===== src/rtl/regfile_write_arbiter_if.sv =====
// Bus bundle for regfile_write_arbiter: two writeback request ports, issue-stage claim,
// register-file write drive and scoreboard/stall observation.
interface regfile_write_arbiter_if #(
    parameter int AW = 3,
    parameter int DW = 16,
    parameter int CW = 16
);
    logic              wb0_valid;
    logic              wb0_ready;
    logic [AW-1:0]     wb0_addr;
    logic [DW-1:0]     wb0_data;
    logic              wb1_valid;
    logic              wb1_ready;
    logic [AW-1:0]     wb1_addr;
    logic [DW-1:0]     wb1_data;
    logic              claim_valid;
    logic [AW-1:0]     claim_addr;
    logic [AW-1:0]     rf_waddr;
    logic [DW-1:0]     rf_wdata;
    logic              rf_we_n;
    logic [2**AW-1:0]  busy;
    logic [CW-1:0]     stall_cnt;

    modport master (
        output wb0_valid, wb0_addr, wb0_data,
        output wb1_valid, wb1_addr, wb1_data,
        output claim_valid, claim_addr,
        input  wb0_ready, wb1_ready,
        input  rf_waddr, rf_wdata, rf_we_n, busy, stall_cnt
    );

    modport slave (
        input  wb0_valid, wb0_addr, wb0_data,
        input  wb1_valid, wb1_addr, wb1_data,
        input  claim_valid, claim_addr,
        output wb0_ready, wb1_ready,
        output rf_waddr, rf_wdata, rf_we_n, busy, stall_cnt
    );
endinterface


===== src/rtl/regfile_write_arbiter.sv =====
// Two-port writeback arbiter onto a single active-low register-file write port, with pending-write scoreboard.
// Define RFARB_FIXED_PRIO_EN for fixed port-0 tie priority; default is round-robin on ties.
module regfile_write_arbiter #(
    parameter int AW = 3,
    parameter int DW = 16,
    parameter int CW = 16
) (
    input  logic                      clk,
    input  logic                      rst,
    regfile_write_arbiter_if.slave    bus
);
    localparam int NR = 2**AW;

    logic [1:0]    slot_v_q, slot_v_d;
    logic [AW-1:0] addr0_q, addr0_d, addr1_q, addr1_d;
    logic [DW-1:0] data0_q, data0_d, data1_q, data1_d;
    logic [NR-1:0] busy_q, busy_d;
    logic [CW-1:0] stall_q, stall_d;
    logic [1:0]    grant;
    logic          tie;
    logic          xfer0, xfer1;
    logic          blocked;
`ifndef RFARB_FIXED_PRIO_EN
    logic          last_q, last_d;
`endif

    assign tie = slot_v_q[0] & slot_v_q[1];

    always_comb begin
        grant = slot_v_q;
        if (tie) begin
`ifdef RFARB_FIXED_PRIO_EN
            grant = 2'b01;
`else
            // last_q=1 means port 1 won the previous tie, so port 0 goes next
            grant = last_q ? 2'b01 : 2'b10;
`endif
        end
    end

    assign bus.wb0_ready = !slot_v_q[0] || grant[0];
    assign bus.wb1_ready = !slot_v_q[1] || grant[1];
    assign xfer0         = bus.wb0_valid && bus.wb0_ready;
    assign xfer1         = bus.wb1_valid && bus.wb1_ready;

    always_comb begin
        bus.rf_we_n  = 1'b1;
        bus.rf_waddr = '0;
        bus.rf_wdata = '0;
        if (grant[0]) begin
            bus.rf_we_n  = 1'b0;
            bus.rf_waddr = addr0_q;
            bus.rf_wdata = data0_q;
        end else if (grant[1]) begin
            bus.rf_we_n  = 1'b0;
            bus.rf_waddr = addr1_q;
            bus.rf_wdata = data1_q;
        end
    end

    assign bus.busy      = busy_q;
    assign bus.stall_cnt = stall_q;

    always_comb begin
        slot_v_d = slot_v_q;
        addr0_d  = addr0_q;
        addr1_d  = addr1_q;
        data0_d  = data0_q;
        data1_d  = data1_q;
        if (grant[0]) slot_v_d[0] = 1'b0;
        if (grant[1]) slot_v_d[1] = 1'b0;
        if (xfer0) begin
            slot_v_d[0] = 1'b1;
            addr0_d     = bus.wb0_addr;
            data0_d     = bus.wb0_data;
        end
        if (xfer1) begin
            slot_v_d[1] = 1'b1;
            addr1_d     = bus.wb1_addr;
            data1_d     = bus.wb1_data;
        end
    end

    // Claim is applied after the commit clear so a same-edge claim keeps the bit set
    always_comb begin
        busy_d = busy_q;
        if (!bus.rf_we_n) busy_d[bus.rf_waddr] = 1'b0;
        if (bus.claim_valid) busy_d[bus.claim_addr] = 1'b1;
    end

    assign blocked = |(slot_v_q & ~grant);

    always_comb begin
        stall_d = stall_q;
        if (blocked && (stall_q != {CW{1'b1}})) stall_d = stall_q + CW'(1);
    end

`ifndef RFARB_FIXED_PRIO_EN
    assign last_d = tie ? grant[1] : last_q;
`endif

    always_ff @(posedge clk or posedge rst) begin
        if (rst) begin
            slot_v_q <= '0;
            addr0_q  <= '0;
            addr1_q  <= '0;
            data0_q  <= '0;
            data1_q  <= '0;
            busy_q   <= '0;
            stall_q  <= '0;
`ifndef RFARB_FIXED_PRIO_EN
            last_q   <= 1'b1;
`endif
        end else begin
            slot_v_q <= slot_v_d;
            addr0_q  <= addr0_d;
            addr1_q  <= addr1_d;
            data0_q  <= data0_d;
            data1_q  <= data1_d;
            busy_q   <= busy_d;
            stall_q  <= stall_d;
`ifndef RFARB_FIXED_PRIO_EN
            last_q   <= last_d;
`endif
        end
    end
endmodule


===== src/flat_wrapper.sv =====
// flat-port wrapper written by rule: the top's interface ports become plain ports
module regfile_write_arbiter_flat 
#(
    parameter int AW = 3,
    parameter int DW = 16,
    parameter int CW = 16
)
  (clk, rst, bus_wb0_valid, bus_wb0_addr, bus_wb0_data, bus_wb1_valid, bus_wb1_addr, bus_wb1_data, bus_claim_valid, bus_claim_addr, bus_wb0_ready, bus_wb1_ready, bus_rf_waddr, bus_rf_wdata, bus_rf_we_n, bus_busy, bus_stall_cnt);
  regfile_write_arbiter_if #(.AW(AW), .DW(DW), .CW(CW)) bus_i ();
  input  logic clk;
  input  logic rst;
  input wire logic [$bits(bus_i.wb0_valid)-1:0] bus_wb0_valid;
  input wire logic [$bits(bus_i.wb0_addr)-1:0] bus_wb0_addr;
  input wire logic [$bits(bus_i.wb0_data)-1:0] bus_wb0_data;
  input wire logic [$bits(bus_i.wb1_valid)-1:0] bus_wb1_valid;
  input wire logic [$bits(bus_i.wb1_addr)-1:0] bus_wb1_addr;
  input wire logic [$bits(bus_i.wb1_data)-1:0] bus_wb1_data;
  input wire logic [$bits(bus_i.claim_valid)-1:0] bus_claim_valid;
  input wire logic [$bits(bus_i.claim_addr)-1:0] bus_claim_addr;
  output wire logic [$bits(bus_i.wb0_ready)-1:0] bus_wb0_ready;
  output wire logic [$bits(bus_i.wb1_ready)-1:0] bus_wb1_ready;
  output wire logic [$bits(bus_i.rf_waddr)-1:0] bus_rf_waddr;
  output wire logic [$bits(bus_i.rf_wdata)-1:0] bus_rf_wdata;
  output wire logic [$bits(bus_i.rf_we_n)-1:0] bus_rf_we_n;
  output wire logic [$bits(bus_i.busy)-1:0] bus_busy;
  output wire logic [$bits(bus_i.stall_cnt)-1:0] bus_stall_cnt;
  assign bus_i.wb0_valid = bus_wb0_valid;
  assign bus_i.wb0_addr = bus_wb0_addr;
  assign bus_i.wb0_data = bus_wb0_data;
  assign bus_i.wb1_valid = bus_wb1_valid;
  assign bus_i.wb1_addr = bus_wb1_addr;
  assign bus_i.wb1_data = bus_wb1_data;
  assign bus_i.claim_valid = bus_claim_valid;
  assign bus_i.claim_addr = bus_claim_addr;
  assign bus_wb0_ready = bus_i.wb0_ready;
  assign bus_wb1_ready = bus_i.wb1_ready;
  assign bus_rf_waddr = bus_i.rf_waddr;
  assign bus_rf_wdata = bus_i.rf_wdata;
  assign bus_rf_we_n = bus_i.rf_we_n;
  assign bus_busy = bus_i.busy;
  assign bus_stall_cnt = bus_i.stall_cnt;
  regfile_write_arbiter #(.AW(AW), .DW(DW), .CW(CW)) u_core (.clk(clk), .rst(rst), .bus(bus_i));
endmodule

===== config.mk =====
export PLATFORM = asap7
export DESIGN_NAME = regfile_write_arbiter_flat
export DESIGN_NICKNAME = d
export VERILOG_FILES = /design/src/rtl/regfile_write_arbiter_if.sv /design/src/rtl/regfile_write_arbiter.sv /design/src/flat_wrapper.sv
export SDC_FILE = /design/constraint.sdc
export NUM_CORES = 1
export LEC_CHECK = 0
export BUFFER_PORTS_ARGS = -buffer_cell BUFx3_ASAP7_75t_R
export CAP_MARGIN = 20
export CORE_ASPECT_RATIO = 0.8
export CORE_MARGIN = 0.75
export CORE_UTILIZATION = 50
export CORNER = TC
export CTS_CLUSTER_DIAMETER = 50
export DETAILED_ROUTE_END_ITERATION = 7
export MAX_ROUTING_LAYER = M5
export PLACE_DENSITY = 0.77
export SYNTH_ARGS = -nofsm -noshare
export SYNTH_HDL_FRONTEND = slang
export SYNTH_SLANG_ARGS = --single-unit
export TNS_END_PERCENT = 5

===== constraint.sdc =====
# times in ps, capacitances in fF
create_clock -name clk -period 345 [get_ports clk]
set_input_delay 17.25 -clock clk [delete_from_list [all_inputs] [get_ports clk]]
set_output_delay 17.25 -clock clk [all_outputs]
set_load 0.5 [all_outputs]

==> run metrics, run 1 <==
status finished, final reports clean; H-tree depth 3; fin crit share 95.44%; total chip power 0.8654 mW; first-pass GRT wire length 1627 um; clk buf depth 2; CP Max Fanout 10; worst setup path start u_core.bus.stall_cnt[2]$_DFFE_PP0P_; worst path cell trace OR5x2 -> OR4x2 -> OAI21x1 -> OR3x1 -> XNOR2x1; Final Wtd Congestion 0.6029; slowest stage delay, CP 74 ps; final wirelength 1013 um; Rel. slew slack 55.41%; Final Setup Violations 0; # diodes 0; synth top area cells DFFASRHQNx1 54%, OA21x2 9.2%, NAND2x1 8.3%; Post-DP HPWL 650 um; global route overflow 0; reg-to-reg slack, setup 16 ps; Levels on crit path 5; P_leak 48.74 nW; Die Area 121.5 um^2; combinational group share of total power 44.5%; overall routing resource usage 13.32%; DR vias 3778; fin. max-slew vios 0; remaining antenna violation count after routing 0; Avg Inst Size Synth 0.1589 um^2; worst slew pin tran 142.7 ps; sequential fraction of design power 39.1%; fin cells 622; wire length on M4 87 um; CP top delay family simple AND/OR/NAND/NOR gates; Remaining DRCs 0; Post-Syn Area 45.29 um^2; RSZ-0062 raised after global routing no; most common cell after layout, fill and taps aside BUFx2; WL M3 530 um; Final Hold Violating Endpoints 0; via/cell ratio 6.074; clock skew 6.773 ps; largest net degree at the start of global routing 39; Switching Share 34.13%; Synth-to-Final Area Change 48.62%; Clock power frac 16.4%; Setup TNS 0 ps; TritonCTS Sinks 65; Pre-Repair DR Iteration Count 4; Avg WL per Cell 1.629 um; register bit count reported by yosys 65; WP data required 387 ps; Clock Pin Slew Worst Setup and Hold Paths 34 ps; Worst Path Buf+Inv 0; Yosys cell types 23; reg-to-reg endpoint u_core.bus.stall_cnt[9]$_DFFE_PP0P_; Arrival @ worst endpoint 371 ps; crit path kind register to register; leading area contributor after synthesis DFFASRHQNx1; r2r startpoint u_core.bus.stall_cnt[2]$_DFFE_PP0P_; row cnt 31; vias in the first global route 3714; nets@finish 603; core region area 88.59 um^2; Gate Count Post-Synth 285; starting density of the core 51.12%; Setup crit end u_core.bus.stall_cnt[9]$_DFFE_PP0P_; Synth warnings 1; crit end category register; HP Class primary input to register; CTS tree done; P_int 0.5700 mW; cts bufs inserted 9; worst vdd ir 6058 uV; Placed Cells 496; Iteration-0 DRC Markers 72; M2 WL 346 um; Clock Tree Root BUFx2; pwr dens 12860 nW/um^2; Tmin final 329.3 ps; io pins 92; latest clock arrival within the worst-skew pair 63 ps; element type at the critical path start register; register area share after synthesis 54.41%; max_cap viols 0; Yosys top cell area share 54.41%; crit path max-delay cell type DFFASRHQNx1; Buffers on Ports 91; share of layout cells above drive strength 1 51.07%; fmax 3.037 GHz; die height 10.01 um; post-layout util 75.97%; R2R depth 5; commonest non-fill, non-tap cells in the layout 122 x BUFx2, 95 x BUFx3, 65 x DFFASRHQNx1, 65 x TIEHIx1, 43 x NAND2x1; die width 12.14 um; Switch Pwr 0.2953 mW
[synthesized netlist by cell type]
master,number
INVx1,36
OR4x2,4
AOI22x1,1
AO32x1,8
OR2x4,1
NOR2x1,6
OR5x2,1
OR4x1,3
AND2x2,4
DFFASRHQNx1,65
OAI22x1,16
OAI21x1,7
OR3x1,16
XNOR2x1,5
NAND2x1,43
BUFx2,13
AO21x1,3
XNOR2x2,4
OR2x2,3
OA21x2,41
TIEHIx1,1
OA22x2,3
AO22x1,1
[cell type report]
cell class,count,area (um^2)
clock buffers,13,1.341
repair buffers,210,16.91
tie cells,65,2.843
multi-input cells,170,18.08
flip-flops and latches,65,24.64
well taps,62,1.808
fillers,440,21.29
inverters,36,1.589
clock inverters,1,0.08748
[layer usage]
metal	part of all wire (%)	global-route usage [%]
M7	0	-
M6	0	-
M5	4.8	4.245
M4	8.6	2.670
M3	52	21.48
M2	34	21.73
[registers in the layout (all words and copies together), names as in the netlist]
signal	count
u_core.bus.stall_cnt	16
u_core.data0_q	16
u_core.data1_q	16
u_core.bus.busy	8
u_core.addr0_q	3
u_core.addr1_q	3
u_core.slot_v_q	2
u_core.last_q	1
[power groups by stage]
stage | Combinational (mW) | Clock [mW] | Sequential (mW)
after global routing | 0.403 | 0.150 | 0.342
after CTS | 0.381 | 0.144 | 0.338
final | 0.385 | 0.142 | 0.338
after floorplan | 0.225 | 0 | 0.343
after global placement | 0.353 | 0 | 0.342
after detailed placement | 0.357 | 0 | 0.344
[kinds of logic after synthesis]
logic type / share of synthesized area (%)
simple gates: 16.16
xor+xnor: 3.348
other cells: 0.09659
compound gates: 20.41
buf+inv: 5.570
flops: 54.41
[worst reg2reg max path, stage by stage, from the launching register on]
cell	delay [ps]
DFFASRHQNx1	74
OR5x2	69
OR4x2	58
OAI21x1	49
OR3x1	37
XNOR2x1	24
[what timing repair did]
action | 4_1_cts | 5_1_grt
setup buffers | 0 | 0
hold buffers | 94 | 18
resized for setup | 0 | 0
endpoints found under the hold margin | 78 | 18
[per-stage QoR]
stage	setup slack (ps)	cell area, um^2	hold WS [ps]
final	15.75	67.30	4.944
after global routing	5.979	67.30	0.1673
after CTS	19.84	65.99	1.817
after detailed placement	22.74	57.71	40.49
after global placement	29.84	57.71	39.57
after floorplan	33.30	48.08	20.42
[how the worst min path moves through the flow]
stage	from	end	depth (start not counted)
floorplan	bus_wb1_valid	u_core.slot_v_q[1]$_DFFE_PP0P_	2
global placement	bus_wb1_valid	u_core.slot_v_q[1]$_DFFE_PP0P_	3
detailed placement	bus_wb1_valid	u_core.slot_v_q[1]$_DFFE_PP0P_	3
CTS	bus_wb0_data[14]	u_core.data0_q[14]$_DFFE_PP0P_	4
global route	bus_wb1_data[12]	u_core.data1_q[12]$_DFFE_PP0P_	4
finish	bus_wb1_addr[0]	u_core.addr1_q[0]$_DFFE_PP0P_	4
(Power assumes the default switching activity.)
==> run 2: changes to the inputs <==
--- a/config.mk
+++ b/config.mk
@@ -5,6 +5,8 @@
 export SDC_FILE = /design/constraint.sdc
 export NUM_CORES = 1
 export LEC_CHECK = 0
+export ABC_AREA = 1
+export ABC_CLOCK_PERIOD_IN_PS = 345
 export BUFFER_PORTS_ARGS = -buffer_cell BUFx3_ASAP7_75t_R
 export CAP_MARGIN = 20
 export CORE_ASPECT_RATIO = 0.8
@@ -14,7 +16,7 @@
 export CTS_CLUSTER_DIAMETER = 50
 export DETAILED_ROUTE_END_ITERATION = 7
 export MAX_ROUTING_LAYER = M5
-export PLACE_DENSITY = 0.77
+export PLACE_DENSITY = 0.76
 export SYNTH_ARGS = -nofsm -noshare
 export SYNTH_HDL_FRONTEND = slang
 export SYNTH_SLANG_ARGS = --single-unit
==> run 2 against run 1 <==
Compared with the run above: via count rose by 7.9%; critical path depth is the same; routed wire length up 8.5%; critical path type is now register to primary output.
==> run metrics, run 2 <==
via/cell ratio 6.204 (+2.1%); clk buf depth 2 (unchanged); first-pass GRT wire length 1780 um (+9.4%); Synth-to-Final Area Change 35.79%; Setup TNS 0 ps (unchanged); Yosys cell types 30 (+30%); RSZ-0062 raised after global routing no; M2 Use GR 24.17% (+2.4 points); io pins 92 (unchanged); worst setup margin 17.80 ps (+2.053 ps); Die Area 135.9 um^2 (+12%); HP Class primary input to register; r2r startpoint u_core.bus.stall_cnt[0]$_DFFE_PP0P_; Yosys top cell area share 47.85% (-6.6 points); fin. max-slew vios 0 (unchanged); Placed Cells 577 (+16%); Clock Pin Slew Worst Setup and Hold Paths 22 ps (-12 ps); P_leak 49.76 nW (+2.1%); WP data required 328 ps (-59 ps); worst vdd ir 3516 uV (-42%); latest clock arrival within the worst-skew pair 62 ps (about the same); fin cells 657 (+5.6%); pwr dens 12400 nW/um^2 (-3.6%); # diodes 0 (unchanged); Tmin final 327.2 ps (-2.053 ps); worst slew pin tran 150.2 ps (+7.545 ps); starting density of the core 50.97% (-0.15 points); Final Setup Violations 0 (unchanged); H-tree depth 3 (unchanged); Final Hold Violating Endpoints 0 (unchanged); Final Wtd Congestion 0.6367 (+5.6%); nets@finish 632 (+4.8%); top cells by count, synth 70 x INVx1, 65 x DFFASRHQNx1, 46 x AND3x1, 44 x AO21x1, 30 x NAND2x1; Most used DFF post-synth DFFASRHQNx1; Rel. slew slack 53.06% (-2.4 points); clock skew 4.365 ps (-2.408 ps); Post-Syn Area 51.50 um^2 (+14%); register bit count reported by yosys 65 (unchanged); fmax 3.056 GHz (+0.63%); DR vias 4076 (+7.9%); CTS tree done; Synth warnings 1 (unchanged); most frequent CP cell INVx1; top-count cell post-synth INVx1; max_cap viols 0 (unchanged); CTS resizes 0 (unchanged); worst path cell trace INVx1 -> OA21x2 -> AOI22x1 -> INVx1 -> BUFx3; Remaining DRCs 0 (unchanged); commonest non-fill, non-tap cells in the layout 93 x BUFx3, 69 x INVx1, 65 x DFFASRHQNx1, 65 x TIEHIx1, 64 x BUFx2; FFs w/ async S/R, synth 100.0% (unchanged); worst setup path start u_core.last_q$_DFFE_PP1P_; Clock Tree Root BUFx4; largest net degree at the start of global routing 36 (-7.7%); vias in the first global route 3874 (+4.3%); register area share after synthesis 47.85% (-6.6 points); overall routing resource usage 13.20% (-0.12 points); crit path kind register to primary output; Hold Startpoint bus_wb0_data[10]; Post-DP HPWL 770.7 um (+19%); cts bufs inserted 9 (unchanged); fin crit share 94.84% (-0.60 points); crit path max-delay cell type DFFASRHQNx1; TritonCTS Sinks 65 (unchanged); die width 12.85 um (+5.8%); dpl ws 54.33 ps (+31.60 ps); core region area 101.0 um^2 (+14%); Arrival @ worst endpoint 310 ps (-61 ps); status finished, final reports clean; element type at the critical path start register; row cnt 33 (+6.5%); grt M4 use 3.081% (+0.41 points); synth top area cells DFFASRHQNx1 48%, AND3x1 7.8%, AO21x1 7.5%; slowest stage delay, CP 75 ps (about the same); CP Max Fanout 19 (+9); most common cell after layout, fill and taps aside BUFx3; die height 10.58 um (+5.6%); total chip power 0.8670 mW (+0.19%); final wirelength 1099 um (+8.5%); Buffers on Ports 91 (unchanged); Avg WL per Cell 1.673 um (+2.7%); Most Crowded Layer GR M2; Avg Inst Size Synth 0.1399 um^2 (-12%); share of layout cells above drive strength 1 36.04% (-15 points); Pre-Repair DR Iteration Count 4 (unchanged); crit end category primary output; Iteration-0 DRC Markers 74 (+2.8%); Gate Count Post-Synth 368 (+29%); leading area contributor after synthesis DFFASRHQNx1; M3 Track Usage GR 19.61% (-1.9 points); remaining antenna violation count after routing 0 (unchanged); global route overflow 0 (unchanged)
[run 2: cells by family after synthesis]
group                     Yosys count  synth area share [%]
AOI/OAI and AO/OA                  84                 17.04
and+or+nand+nor                   113                 21.83
other                               1               0.08494
DFF                                65                 47.85
buffers and inverters              92                 9.117
xor gates and xnor gates           13                 4.077
[run 2: where the power goes]
group	leakage (nW)	switching [mW]	internal, mW
logic	36.3	0.186	0.191
clock network	2.42	0.0806	0.0938
registers	11.1	0.0376	0.278
total	49.8	0.304	0.563
[run 2: final timing paths]
path                                                             end  slack, ps  cells past startpoint
worst max-delay path                                 bus_rf_waddr[1]         18                      5
worst min-delay path                  u_core.data0_q[10]$_DFFE_PP0P_          2                      4
worst max register to register   u_core.bus.stall_cnt[5]$_DFFE_PP0P_         54                      8
worst min register to register          u_core.bus.busy[4]$_DFF_PP0_         57                      1
max in group asynchronous              u_core.data1_q[9]$_DFFE_PP0P_        233                      5
min in group asynchronous       u_core.bus.stall_cnt[12]$_DFFE_PP0P_         16                      4
[run 2: final cells by class]
cell class                 instances  area (um^2)
tie                               65        2.843
inverter                          77        3.543
sequential                        65        24.64
timing repair buffer             158        12.95
fill                             536        31.11
tap                               66        1.925
clock buffer                      13        1.677
multi-input combinational        210        22.12
clock inverter                     3       0.2333
[run 2: stage by stage]
step	cell area (um^2)	util [%]	hold WS [ps]
after floorplan	54.30	-	27.85
after global placement	63.35	62.70	49.61
after detailed placement	63.35	62.70	49.92
after CTS	69.12	68.41	0.2722
after global routing	69.93	69.21	-0.1643
final	69.93	69.21	1.971
[run 2: worst max-delay path: cells and delay by family (launching register included)]
| kind | cells | cell delay (ps) |
|---|---|---|
| compound gates | 2 | 88 |
| buf+inv | 3 | 84 |
| flops | 1 | 75 |
[run 2: layer usage]
metal / vias up / wire length [um] / part of all wire [%]
M2: 2174 / 437 / 40
M5: 0 / 37 / 3.4
M1: 1555 / - / -
M4: 55 / 121 / 11
M7: - / 0 / 0
M6: 0 / 0 / 0
M3: 292 / 502 / 46
[run 2: what timing repair did]
action                                 CTS  global route
hold buffers                            53            11
setup buffers                            0             0
endpoints found under the hold margin   77            11
==> run 3: changes to the inputs <==
--- a/config.mk
+++ b/config.mk
@@ -16,7 +16,7 @@
 export CTS_CLUSTER_DIAMETER = 50
 export DETAILED_ROUTE_END_ITERATION = 7
 export MAX_ROUTING_LAYER = M5
-export PLACE_DENSITY = 0.76
+export PLACE_DENSITY = 0.77
 export SYNTH_ARGS = -nofsm -noshare
 export SYNTH_HDL_FRONTEND = slang
 export SYNTH_SLANG_ARGS = --single-unit
==> run 3 against run 2 <==
Compared with the run above: register-to-register slack about the same; clock power decreased by 7%; sequential share of layout area decreased by 0.46 points; combinational power increased by 2%; core utilization increased by 0.91 points; via count increased by 2.0%; sequential power about the same; clock-buffer cell count decreased by 2; non-clock buffer count increased by 14; flip-flop and latch count unchanged; largest power group unchanged; highest routed layer unchanged.
==> run metrics, run 3 (synthesized netlist as in run 2, its figures left out) <==
Post-DP HPWL 763.4 um (-0.95%); max_cap viols 0 (unchanged); H-tree depth 3 (unchanged); dpl ws 50.61 ps (-3.728 ps); final wirelength 1122 um (+2.1%); fin crit share 94.67% (-0.17 points); remaining antenna violation count after routing 0 (unchanged); Rel. slew slack 47.99% (-5.1 points); HP Class primary input to register; reg-to-reg slack, setup 53 ps (about the same); crit end category primary output; worst setup margin 18.40 ps (+0.6013 ps); Placed Area 63.50 um^2 (+0.23%); Switching Share 36.48% (+1.4 points); die height 10.58 um (unchanged); reg-to-reg endpoint u_core.bus.stall_cnt[11]$_DFFE_PP0P_; TritonCTS Sinks 65 (unchanged); cts hold-fix bufs 70 (+32%); Buffers on Ports 91 (unchanged); worst setup path start u_core.last_q$_DFFE_PP1P_; status finished, final reports clean; clk buf depth 2 (unchanged); Tmin final 326.6 ps (-0.6013 ps); Final Instance Area 70.84 um^2 (+1.3%); Final Wtd Congestion 0.6622 (+4.0%); Clock power frac 18.8% (-1.3 points); Final Setup Violations 0 (unchanged); starting density of the core 50.97% (unchanged); Layout fillers 511 (-4.7%); Die Area 135.9 um^2 (unchanged); global route overflow 0 (unchanged); Setup crit end bus_rf_waddr[0]; P_leak 50.61 nW (+1.7%); Post-CTS Setup Inserts 0 (unchanged); # diodes 0 (unchanged); Clock Pin Slew Worst Setup and Hold Paths 23 ps (+2 ps); element type at the critical path start register; overall routing resource usage 13.49% (+0.28 points); Remaining DRCs 0 (unchanged); core region area 101.0 um^2 (unchanged); CP Max Fanout 19 (unchanged); via/cell ratio 6.198 (about the same); commonest non-fill, non-tap cells in the layout 93 x BUFx3, 77 x BUFx2, 69 x INVx1, 65 x DFFASRHQNx1, 65 x TIEHIx1; combinational group share of total power 44.5% (+1.0 points); Setup TNS 0 ps (unchanged); CTS resizes 0 (unchanged); fin. max-slew vios 0 (unchanged); fmax 3.062 GHz (+0.18%); Pre-Repair DR Iteration Count 4 (unchanged); nets@finish 646 (+2.2%); sequential fraction of design power 36.7% (+0.3 points); row cnt 33 (unchanged); Iteration-0 DRC Markers 111 (+50%); latest clock arrival within the worst-skew pair 63 ps (about the same); Final Hold Violating Endpoints 0 (unchanged); pwr dens 12150 nW/um^2 (-2.0%); R2R depth 6 (-2); Clock Tree Root BUFx4; Hold Startpoint bus_wb1_data[6]; Switch Pwr 0.3141 mW (+3.2%); most common cell after layout, fill and taps aside BUFx3; die width 12.85 um (unchanged); crit path kind register to primary output; Synth-to-Final Area Change 37.57%; Avg WL per Cell 1.672 um (about the same); RSZ-0062 raised after global routing no; io pins 92 (unchanged); worst slew pin tran 166.4 ps (+16.20 ps); share of layout cells above drive strength 1 37.52% (+1.5 points); Arrival @ worst endpoint 309 ps (about the same); vias in the first global route 3929 (+1.4%); cts bufs inserted 9 (unchanged); r2r startpoint u_core.bus.stall_cnt[0]$_DFFE_PP0P_; largest net degree at the start of global routing 38 (+5.6%); clock skew 4.394 ps (+0.02810 ps); WP data required 328 ps (about the same); post-layout util 70.12% (+0.91 points); P_int 0.5469 mW (-2.8%); worst vdd ir 3283 uV (-6.6%); DR vias 4159 (+2.0%); first-pass GRT wire length 1806 um (+1.5%); CTS tree done
[run 3: changes by cell type in the layout (fill, tap and decap cells not counted), sizes merged]
cell / before / now
BUF: 171 / 183
INV: 80 / 82
[run 3: routing by layer]
metal	up-vias	GRT usage [%]	routed length [um]
M1	1583	-	-
M2	2191	23.45	397
M3	323	20.73	549
M4	62	3.288	131
M5	0	3.259	43
M6	0	-	0
M7	-	-	0
[run 3: per-stage QoR]
| stage | total power [mW] | hold WS, ps | cells |
|---|---|---|---|
| after global placement | 0.6838 | 49.50 | 578 |
| after CTS | 0.8615 | 0.04233 | 664 |
| after global routing | 0.8931 | 0.06043 | 671 |
| after floorplan | 0.5684 | 27.85 | 432 |
| final | 0.8610 | 2.712 | 671 |
| after detailed placement | 0.6873 | 49.63 | 578 |
[run 3: layout make-up]
type	count	area (um^2)	share of cell area, %
Sequential cell	65	24.64	34.78
Multi-Input combinational cell	210	22.12	31.22
Timing Repair Buffer	172	14.04	19.82
Inverter	77	3.543	5.001
Tie cell	65	2.843	4.013
Tap cell	66	1.925	2.717
Clock buffer	11	1.268	1.790
Clock inverter	5	0.4666	0.6586
[run 3: worst min path at each step]
stage                                    endpoint  cells after the start
global placement     u_core.bus.busy[4]$_DFF_PP0_                      3
CTS                 u_core.data0_q[2]$_DFFE_PP0P_                      4
floorplan            u_core.bus.busy[2]$_DFF_PP0_                      2
detailed placement   u_core.bus.busy[4]$_DFF_PP0_                      3
global route        u_core.data0_q[1]$_DFFE_PP0P_                      4
finish              u_core.data1_q[6]$_DFFE_PP0P_                      4
[run 3: power groups by stage]
stage          registers [mW]  logic, mW  clock network, mW
4_1_cts                 0.316      0.382              0.164
6_report                0.316      0.383              0.162
2_1_floorplan           0.318      0.251                  0
5_1_grt                 0.320      0.404              0.170
3_5_place_dp            0.322      0.365                  0
3_3_place_gp            0.320      0.364                  0
[run 3: worst max-delay path: stages (launching register included)]
cell and delay [ps]:
DFFASRHQNx1 73, INVx1 28, OA21x2 52, AOI22x1 52, INVx2 18, BUFx3 22
